===== src/rtl/board_vram_writer_if.sv =====
// rtl/board_vram_writer_if.sv - command handshake and VRAM write-port bundle for board_vram_writer
//
// Signals:
//   cmd_valid/cmd_ready  command handshake (transfer when both high)
//   cmd_op               0 = place piece, 1 = clear board
//   cmd_piece            5x5 bitmap, bit k = dy*5+dx, bit 0 top-left
//   cmd_x/cmd_y          piece origin column/row, 0..15
//   cmd_value            cell value written for each set bitmap bit
//   wr_en/wr_addr/wr_data VRAM write port (wren/wraddress/data)
//   busy                 high whenever the writer is not idle
//   done                 one-cycle pulse when an operation completes
// Modports: master = command source / VRAM side, slave = the writer.
interface board_vram_writer_if #(
    parameter int CELL_BITS = 6
) ();
    logic                 cmd_valid;
    logic                 cmd_ready;
    logic                 cmd_op;
    logic [24:0]          cmd_piece;
    logic [3:0]           cmd_x;
    logic [3:0]           cmd_y;
    logic [CELL_BITS-1:0] cmd_value;
    logic                 wr_en;
    logic [7:0]           wr_addr;
    logic [CELL_BITS-1:0] wr_data;
    logic                 busy;
    logic                 done;

    modport master (
        output cmd_valid, cmd_op, cmd_piece, cmd_x, cmd_y, cmd_value,
        input  cmd_ready, wr_en, wr_addr, wr_data, busy, done
    );

    modport slave (
        input  cmd_valid, cmd_op, cmd_piece, cmd_x, cmd_y, cmd_value,
        output cmd_ready, wr_en, wr_addr, wr_data, busy, done
    );
endinterface


===== src/rtl/board_vram_writer.sv =====
// rtl/board_vram_writer.sv - turns place/clear commands into single-cell board VRAM writes
//
// Ports:
//   clk    system clock, shared with the VRAM
//   reset  asynchronous active-high reset; restarts the power-up board wipe
//   bus    board_vram_writer_if.slave: command handshake in, VRAM write port,
//          busy and done status out
// Every output is a register loaded from the current state, so a cell visited
// in one cycle appears on the write port in the next cycle and the VRAM
// captures it on the edge after that.
module board_vram_writer #(
    parameter int BOARD_W   = 14,
    parameter int CELL_BITS = 6
) (
    input  logic                 clk,
    input  logic                 reset,
    board_vram_writer_if.slave   bus
);
    localparam logic [7:0] LAST_ADDR  = 8'(BOARD_W * BOARD_W - 1);
    localparam logic [7:0] ROW_STRIDE = 8'(BOARD_W);
    localparam logic [4:0] MAX_POS    = 5'(BOARD_W - 1);
    localparam logic [7:0] LAST_K     = 8'd24;

    typedef enum logic [1:0] {CLEAR, IDLE, SCAN, DONE} state_t;

    state_t               state_q, state_d;
    logic [7:0]           cnt_q, cnt_d;       // clear address or piece bit index k
    logic [2:0]           dx_q, dx_d;
    logic [2:0]           dy_q, dy_d;
    logic [24:0]          piece_q, piece_d;   // shifted right so bit 0 is always cell k
    logic [3:0]           x_q, x_d;
    logic [3:0]           y_q, y_d;
    logic [CELL_BITS-1:0] value_q, value_d;

    logic                 wr_en_q, wr_en_d;
    logic [7:0]           wr_addr_q, wr_addr_d;
    logic [CELL_BITS-1:0] wr_data_q, wr_data_d;
    logic                 ready_q, ready_d;
    logic                 busy_q, busy_d;
    logic                 done_q, done_d;

    // Five bits wide so origins up to 15 plus offsets up to 4 never wrap
    // back onto the board before the range check.
    logic [4:0] col, row;
    assign col = {1'b0, x_q} + {2'b00, dx_q};
    assign row = {1'b0, y_q} + {2'b00, dy_q};

    always_comb begin
        state_d   = state_q;
        cnt_d     = cnt_q;
        dx_d      = dx_q;
        dy_d      = dy_q;
        piece_d   = piece_q;
        x_d       = x_q;
        y_d       = y_q;
        value_d   = value_q;
        wr_en_d   = 1'b0;
        wr_addr_d = 8'd0;
        wr_data_d = '0;
        ready_d   = 1'b0;
        done_d    = 1'b0;

        case (state_q)
            CLEAR: begin
                wr_en_d   = 1'b1;
                wr_addr_d = cnt_q;
                if (cnt_q == LAST_ADDR) begin
                    state_d = DONE;
                    cnt_d   = 8'd0;
                end else begin
                    cnt_d = cnt_q + 8'd1;
                end
            end
            IDLE: begin
                ready_d = 1'b1;
                // ready_q gates the transfer so the first IDLE cycle after
                // DONE, where cmd_ready is still low, never accepts.
                if (bus.cmd_valid && ready_q) begin
                    ready_d = 1'b0;
                    piece_d = bus.cmd_piece;
                    x_d     = bus.cmd_x;
                    y_d     = bus.cmd_y;
                    value_d = bus.cmd_value;
                    cnt_d   = 8'd0;
                    dx_d    = 3'd0;
                    dy_d    = 3'd0;
                    state_d = bus.cmd_op ? CLEAR : SCAN;
                end
            end
            SCAN: begin
                wr_en_d   = piece_q[0] && (col <= MAX_POS) && (row <= MAX_POS);
                wr_addr_d = {3'b000, row} * ROW_STRIDE + {3'b000, col};
                wr_data_d = value_q;
                piece_d   = {1'b0, piece_q[24:1]};
                if (cnt_q == LAST_K) begin
                    state_d = DONE;
                    cnt_d   = 8'd0;
                end else begin
                    cnt_d = cnt_q + 8'd1;
                    if (dx_q == 3'd4) begin
                        dx_d = 3'd0;
                        dy_d = dy_q + 3'd1;
                    end else begin
                        dx_d = dx_q + 3'd1;
                    end
                end
            end
            DONE: begin
                done_d  = 1'b1;
                state_d = IDLE;
            end
            default: state_d = CLEAR;
        endcase

        busy_d = ~ready_d;
    end

    always_ff @(posedge clk or posedge reset) begin
        if (reset) begin
            state_q   <= CLEAR;
            cnt_q     <= 8'd0;
            dx_q      <= 3'd0;
            dy_q      <= 3'd0;
            piece_q   <= 25'd0;
            x_q       <= 4'd0;
            y_q       <= 4'd0;
            value_q   <= '0;
            wr_en_q   <= 1'b0;
            wr_addr_q <= 8'd0;
            wr_data_q <= '0;
            ready_q   <= 1'b0;
            busy_q    <= 1'b1;
            done_q    <= 1'b0;
        end else begin
            state_q   <= state_d;
            cnt_q     <= cnt_d;
            dx_q      <= dx_d;
            dy_q      <= dy_d;
            piece_q   <= piece_d;
            x_q       <= x_d;
            y_q       <= y_d;
            value_q   <= value_d;
            wr_en_q   <= wr_en_d;
            wr_addr_q <= wr_addr_d;
            wr_data_q <= wr_data_d;
            ready_q   <= ready_d;
            busy_q    <= busy_d;
            done_q    <= done_d;
        end
    end

    assign bus.cmd_ready = ready_q;
    assign bus.wr_en     = wr_en_q;
    assign bus.wr_addr   = wr_addr_q;
    assign bus.wr_data   = wr_data_q;
    assign bus.busy      = busy_q;
    assign bus.done      = done_q;
endmodule


===== src/flat_wrapper.sv =====
// flat-port wrapper written by rule: the top's interface ports become plain ports
module board_vram_writer_flat 
#(
    parameter int BOARD_W   = 14,
    parameter int CELL_BITS = 6
)
  (clk, reset, bus_cmd_valid, bus_cmd_op, bus_cmd_piece, bus_cmd_x, bus_cmd_y, bus_cmd_value, bus_cmd_ready, bus_wr_en, bus_wr_addr, bus_wr_data, bus_busy, bus_done);
  board_vram_writer_if #(.CELL_BITS(CELL_BITS)) bus_i ();
  input  logic clk;
  input  logic reset;
  input wire logic [$bits(bus_i.cmd_valid)-1:0] bus_cmd_valid;
  input wire logic [$bits(bus_i.cmd_op)-1:0] bus_cmd_op;
  input wire logic [$bits(bus_i.cmd_piece)-1:0] bus_cmd_piece;
  input wire logic [$bits(bus_i.cmd_x)-1:0] bus_cmd_x;
  input wire logic [$bits(bus_i.cmd_y)-1:0] bus_cmd_y;
  input wire logic [$bits(bus_i.cmd_value)-1:0] bus_cmd_value;
  output wire logic [$bits(bus_i.cmd_ready)-1:0] bus_cmd_ready;
  output wire logic [$bits(bus_i.wr_en)-1:0] bus_wr_en;
  output wire logic [$bits(bus_i.wr_addr)-1:0] bus_wr_addr;
  output wire logic [$bits(bus_i.wr_data)-1:0] bus_wr_data;
  output wire logic [$bits(bus_i.busy)-1:0] bus_busy;
  output wire logic [$bits(bus_i.done)-1:0] bus_done;
  assign bus_i.cmd_valid = bus_cmd_valid;
  assign bus_i.cmd_op = bus_cmd_op;
  assign bus_i.cmd_piece = bus_cmd_piece;
  assign bus_i.cmd_x = bus_cmd_x;
  assign bus_i.cmd_y = bus_cmd_y;
  assign bus_i.cmd_value = bus_cmd_value;
  assign bus_cmd_ready = bus_i.cmd_ready;
  assign bus_wr_en = bus_i.wr_en;
  assign bus_wr_addr = bus_i.wr_addr;
  assign bus_wr_data = bus_i.wr_data;
  assign bus_busy = bus_i.busy;
  assign bus_done = bus_i.done;
  board_vram_writer #(.BOARD_W(BOARD_W), .CELL_BITS(CELL_BITS)) u_core (.clk(clk), .reset(reset), .bus(bus_i));
endmodule

===== config.mk =====
export PLATFORM = ihp-sg13g2
export DESIGN_NAME = board_vram_writer_flat
export DESIGN_NICKNAME = d
export VERILOG_FILES = /design/src/rtl/board_vram_writer_if.sv /design/src/rtl/board_vram_writer.sv /design/src/flat_wrapper.sv
export SDC_FILE = /design/constraint.sdc
export NUM_CORES = 1
export LEC_CHECK = 0
export ABC_AREA = 1
export BUFFER_PORTS_ARGS = -buffer_cell sg13g2_buf_2
export CORE_MARGIN = 24
export CORE_UTILIZATION = 27
export DETAILED_ROUTE_END_ITERATION = 12
export SYNTH_ARGS = -nofsm -noshare
export SYNTH_HDL_FRONTEND = slang
export SYNTH_SLANG_ARGS = --single-unit
export TNS_END_PERCENT = 10

===== constraint.sdc =====
create_clock -name clk -period 2 [get_ports clk]
set_clock_uncertainty 0.05 [all_clocks]
set_input_delay 0.2 -clock clk [delete_from_list [all_inputs] [get_ports clk]]
set_output_delay 0.2 -clock clk [all_outputs]
set_load 0.02 [all_outputs]

==> run_results.csv, run 1 <==
group,metric,value,unit
drt,drt_pass1_iterations,4,
power,powerDensity,436.5,mW/mm^2
timing,drv_fanout,1,
cells_and_area,layout-drive-gt1-share,0.1612,
drt,wl_metal2,7026,um
drt,drc,0,
critical_path,r2r-start,"u_core.dy_q[2]$_DFFE_PP0P_",
power,vdd_drop_max,16.68,mV
critical_path,crit_path_top_delay_cell,"dfrbpq_1",
grt,grt_pass1_wl,19610,um
drt,dr_wl_metal3,5638,um
synth,synth_compound_area_frac,0.1250,
outcome,outcome,"finished, violations left",
clock_network,htree_levels,4,
power,leakage,1.066,uW
clock_network,clk_latency,300,ps
timing,slew_headroom,0.8893,
placed_design,hpwl,10100,um
timing,tightestPinTransition,277.7,ps
critical_path,crit_type,"flop to flop",
critical_path,worstPathMaxFanout,6,
synth,syn-num-nets,521,
drt,postRouteAntennaNets,0,
clock_network,clock-sinks,73,
critical_path,path_cells,"xor2_1 > inv_1 > nand2_1 > nand2_2 > nand2_2 > nand2_1 > nand2_2 > nand3_1 > inv_1 > nand2_1 > nand2_2 > xnor2_1 > nand2_2 > nand2_2 > nand3_1 > nand2_1",
floorplan,initial_core_util,0.2788,
flow_run,maxCapViolCount,0,
drt,totalWireLength,12760,um
synth,synth_comb_area_leader,"simple AND/OR/NAND/NOR gates",
critical_path,rr_worst_depth,16,
critical_path,worstSetupStartpoint,"u_core.dy_q[2]$_DFFE_PP0P_",
clock_network,root_buffer,"buf_8",
synth,synth_seq_area_share,0.5177,
clock_network,clkTransAtPathRegs,30,ps
floorplan,io_pins,61,
grt,grt_max_degree,17,
placed_design,place_congestion,0.4920,
timing,hold_viol,0,
placed_design,dpl_cell_area,0.007590,sq mm
floorplan,row_count,41,
drt,dr_wl_metal4,94,um
timing,fin_tns_setup,0,ps
drt,viasPerCell,5.355,
cells_and_area,area_growth,21.51,%
timing,timing.fmax,605.1,MHz
synth,avgSynthCellArea,14.45,sq um
cells_and_area,antenna_cells,0,
timing,post-route-period-util,0.8263,
synth,ys_types,25,
clock_network,numCtsBuffers,17,
hold_path,hold_depth,3,
drt,drt_first_iter_violations,98,
drt,avgRoutedWirePerCell,21.89,um
floorplan,fp.dieW,207.9,um
critical_path,critPathArrivalTime,1780,ps
synth,ys_seq_elements,73,
clock_network,clock_path_buffers,2,
grt,overflow,0,
floorplan,taps,0,
floorplan,core,0.02477,sq mm
grt,grt_pass1_vias,3257,
grt,antenna_found_initial,0,
cells_and_area,final_area,0.008393,sq mm
synth,synth-xor-area-share,0.02942,
synth,synth.area.mux_share,0.01051,
critical_path,max_stage_delay,220,ps
critical_path,crit_path_end_kind,"flop",
timing,rsz0062_at_grt,"no",
timing,setup_viol,0,
cells_and_area,nets,621,
placed_design,io_buffer_count,60,
critical_path,worstSetupStartpointType,"flop",
floorplan,dieArea,0.04324,sq mm
power,p_total,3664,uW
clock_network,cts_tree,"done",
critical_path,required,2130,ps
drt,via_count,3122,
outcome,violations,"max-fanout violations",
grt,grt_usage,0.04063,
critical_path,cpMostUsedCell,"nand2_2",
floorplan,fp.dieH,207.9,um
synth,syn_area,0.006907,sq mm
timing,drv_slew,0,
synth,yosys_warnings,1,
critical_path,rrSetupSlack,350,ps
hold_path,hold_path.startpoint,"bus_cmd_piece[24]",
hold_path,hold_path_class,"input pin to flop",
placed_design,place_inst,558,
synth,yosys.area_share.simple,0.2354,
timing,fin_crit,1653,ps
clock_network,postCtsSetupRepairBufs,0,
synth,synthCells,478,
cells_and_area,instances_no_fill,583,
cell type report:
cell class | instances | area (sq um)
inverter | 81 | 442.7
timing repair buffer | 97 | 821.9
clock inverter | 7 | 38.10
sequential | 73 | 3576
clock buffer | 17 | 749.3
fill | 1637 | 16380
multi-input combinational | 308 | 2765
what timing repair did:
| item | 4_1_cts | 5_1_grt |
|---|---|---|
| resized for setup | 0 | 0 |
| endpoints found under the hold margin | 1 | 0 |
| hold buffers | 1 | 0 |
per-stage QoR:
| step | hold WS [ps] | util | worst slack [ps] |
|---|---|---|---|
| 2_1_floorplan | 206.2 | - | 271.0 |
| 3_3_place_gp | 220.9 | 0.3064 | 354.9 |
| 3_5_place_dp | 219.3 | 0.3064 | 346.8 |
| 4_1_cts | 4.909 | 0.3388 | 335.0 |
| 5_1_grt | 0.9606 | 0.3388 | 181.2 |
| 6_report | 15.49 | 0.3388 | 347.4 |
worst max-delay path, delay by kind of cell, from the launching register on:
kind                      cells  cell delay (ps)
and+or+nand+nor              12              840
xor gates and xnor gates      2              320
buffers and inverters         2              120
DFF                           1              220
where the power goes:
group	switching (uW)	internal, uW
clock	506	1210
combinational	27.8	25.3
sequential	0	1900
path summary, 6_finish.rpt:
kind,endpoint
worst min-delay path,u_core.piece_q[24]$_DFFE_PP0P_
worst max-delay path,u_core.bus.wr_addr[7]$_DFF_PP0_
min in group asynchronous,u_core.bus.cmd_ready$_DFF_PP0_
worst max register to register,u_core.bus.wr_addr[7]$_DFF_PP0_
max in group asynchronous,u_core.piece_q[19]$_DFFE_PP0P_
worst min register to register,u_core.bus.wr_data[5]$_DFF_PP0_
cells in the final DEF, fill, tap and decap left out, types with 5 or more instances in the layout:
master / count
buf_1: 36
nor2_1: 67
dfrbpq_1: 73
nand2_2: 15
nand2b_1: 5
buf_16: 16
nand3_1: 16
nand2_1: 81
buf_2: 60
o21ai_1: 43
a221oi_1: 10
inv_1: 87
nand3b_1: 6
a21oi_1: 30
xnor2_1: 11
synthesized netlist by cell type:
| master | instances | area (sq um) |
|---|---|---|
| nand2_1 | 81 | 587.9 |
| inv_1 | 80 | 435.5 |
| dfrbpq_1 | 73 | 3576 |
| nor2_1 | 67 | 486.3 |
| o21ai_1 | 43 | 390.1 |
| a21oi_1 | 30 | 272.2 |
| nand3_1 | 16 | 145.2 |
| buf_1 | 15 | 108.9 |
| nand2_2 | 15 | 163.3 |
| xnor2_1 | 11 | 159.7 |
| a221oi_1 | 10 | 145.2 |
| nand3b_1 | 6 | 76.20 |
| nand2b_1 | 5 | 45.36 |
| a22oi_1 | 4 | 43.39 |
| mux2_1 | 4 | 72.58 |
| nor3_1 | 4 | 36.29 |
| nand4_1 | 3 | 32.66 |
| xor2_1 | 3 | 43.55 |
| nor2b_1 | 2 | 18.14 |
| a21o_1 | 1 | 12.70 |
| and2_1 | 1 | 9.072 |
| and3_1 | 1 | 12.70 |
| buf_4 | 1 | 14.52 |
| inv_2 | 1 | 7.258 |
| nor2b_2 | 1 | 12.70 |
metal layers:
metal,GRT usage,share of wire,vias to the layer above
Metal5,0,0,-
Metal4,0,0.0074,0
Metal3,0.06723,0.44,23
Metal2,0.09854,0.55,1329
Metal1,-,-,1770
state kept, by name (all words and copies together) (netlist names), 2 cells and up:
register            count
u_core.dx_q             3
u_core.bus.wr_addr      8
u_core.dy_q             3
u_core.cnt_q            8
u_core.y_q              4
u_core.bus.wr_data      6
u_core.state_q          2
u_core.piece_q         25
u_core.x_q              4
u_core.value_q          6
cells by family (layout without fill, tap and decap cells):
family | Yosys count | in the layout
and+or+nand+nor | 202 | 202
buffers and inverters | 97 | 202
AOI/OAI and AO/OA | 88 | 88
DFF | 73 | 73
xor gates and xnor gates | 14 | 14
muxes | 4 | 4
Power figures use the tool's default switching activity.
==> run 2: changes to the inputs <==
==> constraint.sdc (replaced) <==
create_clock -name clk -period 1.39 [get_ports clk]
set_clock_uncertainty 0.05 [all_clocks]
set_input_delay 0.139 -clock clk [delete_from_list [all_inputs] [get_ports clk]]
set_output_delay 0.139 -clock clk [all_outputs]
set_load 0.02 [all_outputs]
==> run 2 against run 1 <==
- critical path depth is the same
- the run ends with max-fanout violations, negative setup slack unresolved
- global-route usage rose by 0.29 points
- largest power group unchanged
- die area stayed put
- worst setup slack worse by 540 ps
- first-iteration DRC count up 2.0%
- clock-buffer cell count stayed put
- clock power grew 44%
- via count up 11%
- sequential share of layout area is 4.3 points lower
==> run_results.csv, run 2 (synthesis gave the netlist of run 1 again) <==
group,metric,value,unit
power,vdd_drop_max,8.007,mV
clock_network,numCtsBuffers,17,
clock_network,clock_path_buffers,2,
hold_path,hold_path_class,"input pin to flop",
drt,drt_first_iter_violations,100,
clock_network,clkTransAtPathRegs,30,ps
cells_and_area,layout-drive-gt1-share,0.1694,
drt,postRouteAntennaNets,0,
critical_path,cpMostUsedCell,"nand2_2",
grt,top_usage_layer,"Metal2",
floorplan,core,0.02477,sq mm
timing,tightestPinTransition,203.5,ps
floorplan,fp.dieH,207.9,um
floorplan,taps,0,
timing,setup_ws,-191.7,ps
grt,grt_usage,0.04351,
cells_and_area,regMostFlops,"u_core.piece_q",
cells_and_area,area_growth,35.25,%
drt,drc,0,
cells_and_area,final_area,0.009342,sq mm
grt,grt_pass1_vias,3630,
critical_path,critPathArrivalTime,1700,ps
floorplan,fp.dieW,207.9,um
critical_path,worstSetupStartpointType,"flop",
grt,grt_pass1_wl,21430,um
power,powerDensity,569.0,mW/mm^2
cells_and_area,final_common_cell,"buf_1",
flow_run,maxCapViolCount,0,
cells_and_area,largest_reg_flops,25,
cells_and_area,finish.utilization,0.3771,
grt,metal2_usage,0.1072,
cells_and_area,final_cell_mix,"buf_1, inv_1, nand2_1, dfrbpq_1, buf_2",
power,p_total,5316,uW
drt,drt_pass1_iterations,4,
outcome,violations,"max-fanout violations, negative setup slack",
placed_design,place_congestion,0.4965,
critical_path,max_stage_delay,200,ps
drt,via_count,3451,
critical_path,path_cells,"nand2_2 > buf_1 > xnor2_1 > buf_1 > nand2_2 > nand2_1 > nand2_2 > nand2_1 > nand3_1 > a21oi_1 > a21oi_2 > nor2b_2 > nand2_2 > nand2_2 > nand3_1 > nand2_1",
timing,timing.fmax,632.2,MHz
critical_path,crit_path_end_kind,"flop",
timing,rsz0062_at_grt,"yes",
clock_network,clock-sinks,73,
floorplan,dieArea,0.04324,sq mm
clock_network,clk_latency,290,ps
critical_path,worstPathMaxFanout,4,
critical_path,crit_path_top_delay_cell,"dfrbpq_2",
placed_design,io_buffer_count,60,
outcome,outcome,"finished, violations left",
drt,totalWireLength,13480,um
timing,setup_viol,5,
clock_network,cts_tree,"done",
timing,slew_headroom,0.9189,
floorplan,io_pins,61,
grt,use_metal4,0,
grt,grtUsagemetal3,0.07070,
drt,avgRoutedWirePerCell,19.85,um
timing,post-route-period-util,1.138,
power,leakage,1.016,uW
floorplan,row_count,41,
clock_network,root_buffer,"buf_8",
grt,antenna_found_initial,0,
clock_network,htree_levels,4,
drt,viasPerCell,5.082,
grt,overflow,0,
cells_and_area,antenna_cells,0,
cells_and_area,nets,717,
placed_design,dpl_worst_slack,-196.9,ps
floorplan,initial_core_util,0.2788,
timing,hold_viol,0,
critical_path,cpLargestDelayFamily,"simple AND/OR/NAND/NOR gates",
timing,fin_crit,1582,ps
critical_path,crit_type,"flop to flop",
placed_design,hpwl,10390,um
placed_design,dpl_cell_area,0.008058,sq mm
grt,grt_max_degree,17,
timing,drv_fanout,1,
timing,drv_slew,0,
critical_path,required,1510,ps
critical_path,path_buf_inv,2,
==> run 2: cell types whose count changed in the layout (fill, tap and decap cells not counted), sizes merged <==
cell and delta:
buf +77, dlygate4sd3 +19
==> run 2: area by class of cell <==
class                           count  area, sq um
Fill cell                        1613        15430
Sequential cell                    73         3583
Multi-Input combinational cell    308         2787
Timing Repair Buffer              193         1738
Clock buffer                       17        749.3
Inverter                           81        446.3
Clock inverter                      7        38.10
==> run 2: worst paths after layout <==
kind	endpoint	slack, ps	from	cells after the start
worst max-delay path	u_core.bus.wr_addr[7]$_DFF_PP0_	-190	u_core.dy_q[0]$_DFFE_PP0P_	16
worst min-delay path	u_core.piece_q[20]$_DFFE_PP0P_	20	bus_cmd_piece[20]	3
worst max register to register	u_core.bus.wr_addr[7]$_DFF_PP0_	-190	u_core.dy_q[0]$_DFFE_PP0P_	16
worst min register to register	u_core.bus.wr_data[1]$_DFF_PP0_	220	u_core.value_q[1]$_DFFE_PP0P_	2
max in group asynchronous	u_core.piece_q[14]$_DFFE_PP0P_	800	reset	4
min in group asynchronous	u_core.value_q[4]$_DFFE_PP0P_	90	reset	2
==> run 2: worst register-to-register path: cells and delay by family (launching register included) <==
kind	cells	stage delay, ps
xor+xnor	1	130
buf+inv	2	190
simple gates	11	710
flops	1	200
compound gates	2	190
==> run 2: metrics by stage <==
stage,hold slack [ps],instances,TNS (ps)
global route,11.35,679,-1736
detailed placement,212.9,617,-602.1
CTS,0.8109,674,-609.8
finish,24.17,679,-890.8
global placement,213.4,617,-403.7
floorplan,176.1,478,-161.9
==> run 2: layer usage <==
metal,routed length [um],vias up
Metal3,5805,25
Metal5,0,-
Metal2,7516,1448
Metal4,153,0
Metal1,-,1978
==> run 2: where the power goes <==
group	switching (uW)	internal (uW)	total [uW]
registers	0	2730	2730
clock network	736	1730	2470
logic	45.0	68.9	114
total	781	4530	5320
==> run 2: timing repair <==
action / in CTS / in global routing
gates cloned: 0 / 0
endpoints found under the hold margin: 20 / 0
pin swaps: 10 / 7
hold buffers: 20 / 0
gates resized for setup: 5 / 10
setup buffers: 13 / 5
setup endpoints to repair: 4 / 27
==> run 3: changes to the inputs <==
--- a/config.mk
+++ b/config.mk
@@ -6,7 +6,7 @@
 export NUM_CORES = 1
 export LEC_CHECK = 0
 export ABC_AREA = 1
-export BUFFER_PORTS_ARGS = -buffer_cell sg13g2_buf_2
+export BUFFER_PORTS_ARGS = -buffer_cell sg13g2_buf_4
 export CORE_MARGIN = 24
 export CORE_UTILIZATION = 27
 export DETAILED_ROUTE_END_ITERATION = 12
==> run 3 against run 2 <==
- the flow still finishes with violations (max-fanout violations, negative setup slack)
- first-iteration DRC count rose by 36%
- hold slack got worse by 4.3 ps
- worst setup slack got worse by 51 ps
- critical path depth fell by 3
- total power rose by 0.23%
- critical endpoint unchanged
- largest power group unchanged
- highest routed layer unchanged
==> run_results.csv, run 3 (synthesis gave the netlist of run 1 again) <==
group,metric,value,unit
floorplan,fp.dieW,207.9,um
hold_path,hold_path_class,"input pin to flop",
drt,postRouteAntennaNets,0,
timing,slew_headroom,0.9089,
power,combPwrFrac,0.025,
power,seqPwrFrac,0.513,
grt,antenna_found_initial,0,
clock_network,root_buffer,"buf_8",
power,p_sw,772.1,uW
drt,drt_first_iter_violations,136,
critical_path,critPathArrivalTime,1760,ps
cells_and_area,regMostFlops,"u_core.piece_q",
placed_design,place_congestion,0.5017,
clock_network,clock_path_buffers,2,
grt,grt_max_degree,17,
floorplan,initial_core_util,0.2788,
floorplan,fp.dieH,207.9,um
power,sw_frac_of_total,0.1449,
outcome,outcome,"finished, violations left",
critical_path,crit_path_end_kind,"flop",
placed_design,io_buffer_count,60,
floorplan,core,0.02477,sq mm
timing,rsz0062_at_grt,"yes",
grt,grt_usage,0.04476,
grt,grt_pass1_vias,3596,
timing,fin_crit,1632,ps
power,power_frac_clock,0.462,
drt,via_count,3495,
timing,drv_slew,0,
drt,avgRoutedWirePerCell,20.96,um
timing,drv_fanout,1,
timing,fin_tns_setup,-818.9,ps
drt,totalWireLength,13810,um
floorplan,taps,0,
clock_network,cts_tree,"done",
floorplan,dieArea,0.04324,sq mm
critical_path,crit_type,"flop to flop",
timing,timing.fmax,612.6,MHz
critical_path,worstPathMaxFanout,5,
cells_and_area,final_cell_mix,"inv_1, buf_1, nand2_1, dfrbpq_1, nor2_1",
power,power.internal,4555,uW
critical_path,required,1520,ps
timing,tightestPinTransition,228.5,ps
timing,hold_viol,0,
cells_and_area,layout-drive-gt1-share,0.1821,
cells_and_area,antenna_cells,0,
timing,setup_ws,-242.4,ps
cells_and_area,final_common_cell,"inv_1",
placed_design,dpl_worst_slack,-222.4,ps
cells_and_area,nets,697,
floorplan,io_pins,61,
power,p_total,5328,uW
critical_path,worstSetupStartpointType,"flop",
clock_network,htree_levels,4,
clock_network,clk_latency,290,ps
timing,post-route-period-util,1.174,
drt,drt_pass1_iterations,4,
grt,grt_pass1_wl,22000,um
clock_network,clock-sinks,73,
floorplan,row_count,41,
drt,viasPerCell,5.303,
clock_network,clkTransAtPathRegs,30,ps
drt,drc,0,
placed_design,hpwl,10790,um
grt,overflow,0,
cells_and_area,area_growth,37.75,%
outcome,violations,"max-fanout violations, negative setup slack",
timing,setup_viol,4,
power,powerDensity,560.0,mW/mm^2
power,leakage,1.015,uW
cells_and_area,largest_reg_flops,25,
power,vdd_drop_max,23.83,mV
flow_run,maxCapViolCount,0,
clock_network,numCtsBuffers,17,
## run 3: changes by cell type in the layout (fill, tap and decap cells not counted), moves of 2 or more
cell,change
buf_1,-23
buf_4,+61
a21oi_2,-2
buf_2,-56
dlygate4sd3_1,-2
a21oi_1,+2
## run 3: per-layer routing
layer,vias to the layer above,GRT usage,routed length (um)
Metal5,-,0,0
Metal4,0,0,262
Metal3,47,0.07070,5786
Metal2,1516,0.1128,7761
Metal1,1932,-,-
## run 3: per-stage QoR
| step | hold slack, ps | util | instance area [sq um] | std cells |
|---|---|---|---|---|
| 3_5_place_dp | 211.5 | 0.3368 | 8344 | 609 |
| 6_report | 19.86 | 0.3841 | 9515 | 659 |
| 4_1_cts | 0.07053 | 0.3824 | 9473 | 656 |
| 3_3_place_gp | 218.8 | 0.3368 | 8344 | 609 |
| 2_1_floorplan | 176.1 | - | 6909 | 478 |
| 5_1_grt | 12.51 | 0.3841 | 9515 | 659 |
## run 3: critical path: stages (launching register included)
cell      delay, ps
dfrbpq_2        210
xnor2_1         120
xnor2_1         180
inv_2            80
xnor2_1         110
nand2_2          70
nand3_1         150
nand2_1          70
xnor2_1         100
nor2b_2         160
nand2_2          70
nand2_2          30
nand3_1          60
nand2_1          40
## run 3: layout make-up
type,count,area [sq um]
clock inverters,7,38.10
flip-flops and latches,73,3585
clock buffers,17,749.3
repair buffers,173,1916
fillers,1574,15260
inverters,81,446.3
multi-input cells,308,2780
## run 3: final timing paths
path | end | slack, ps | depth (start not counted) | from
setup / recovery | u_core.bus.wr_addr[7]$_DFF_PP0_ | -240 | 13 | u_core.dy_q[1]$_DFFE_PP0P_
hold / removal | u_core.piece_q[21]$_DFFE_PP0P_ | 20 | 3 | bus_cmd_piece[21]
setup reg to reg | u_core.bus.wr_addr[7]$_DFF_PP0_ | -240 | 13 | u_core.dy_q[1]$_DFFE_PP0P_
hold reg to reg | u_core.bus.wr_data[5]$_DFF_PP0_ | 220 | 2 | u_core.value_q[5]$_DFFE_PP0P_
max in group asynchronous | u_core.piece_q[16]$_DFFE_PP0P_ | 830 | 4 | reset
min in group asynchronous | u_core.value_q[1]$_DFFE_PP0P_ | 70 | 2 | reset
## run 3: timing repair
| action | 4_1_cts | 5_1_grt |
|---|---|---|
| setup buffers | 5 | 3 |
| setup endpoints to repair | 4 | 27 |
| hold buffers | 18 | 0 |
| resized for setup | 5 | 8 |
| endpoints found under the hold margin | 18 | 0 |
| pin swaps | 9 | 1 |
## run 3: power groups by stage
stage / Combinational [uW] / Sequential (uW) / Clock, uW
after floorplan: 19.5 / 2750 / 0
after global placement: 103 / 2750 / 0
after detailed placement: 104 / 2750 / 0
final: 135 / 2730 / 2460
after CTS: 137 / 2730 / 2510
after global routing: 146 / 2730 / 2600
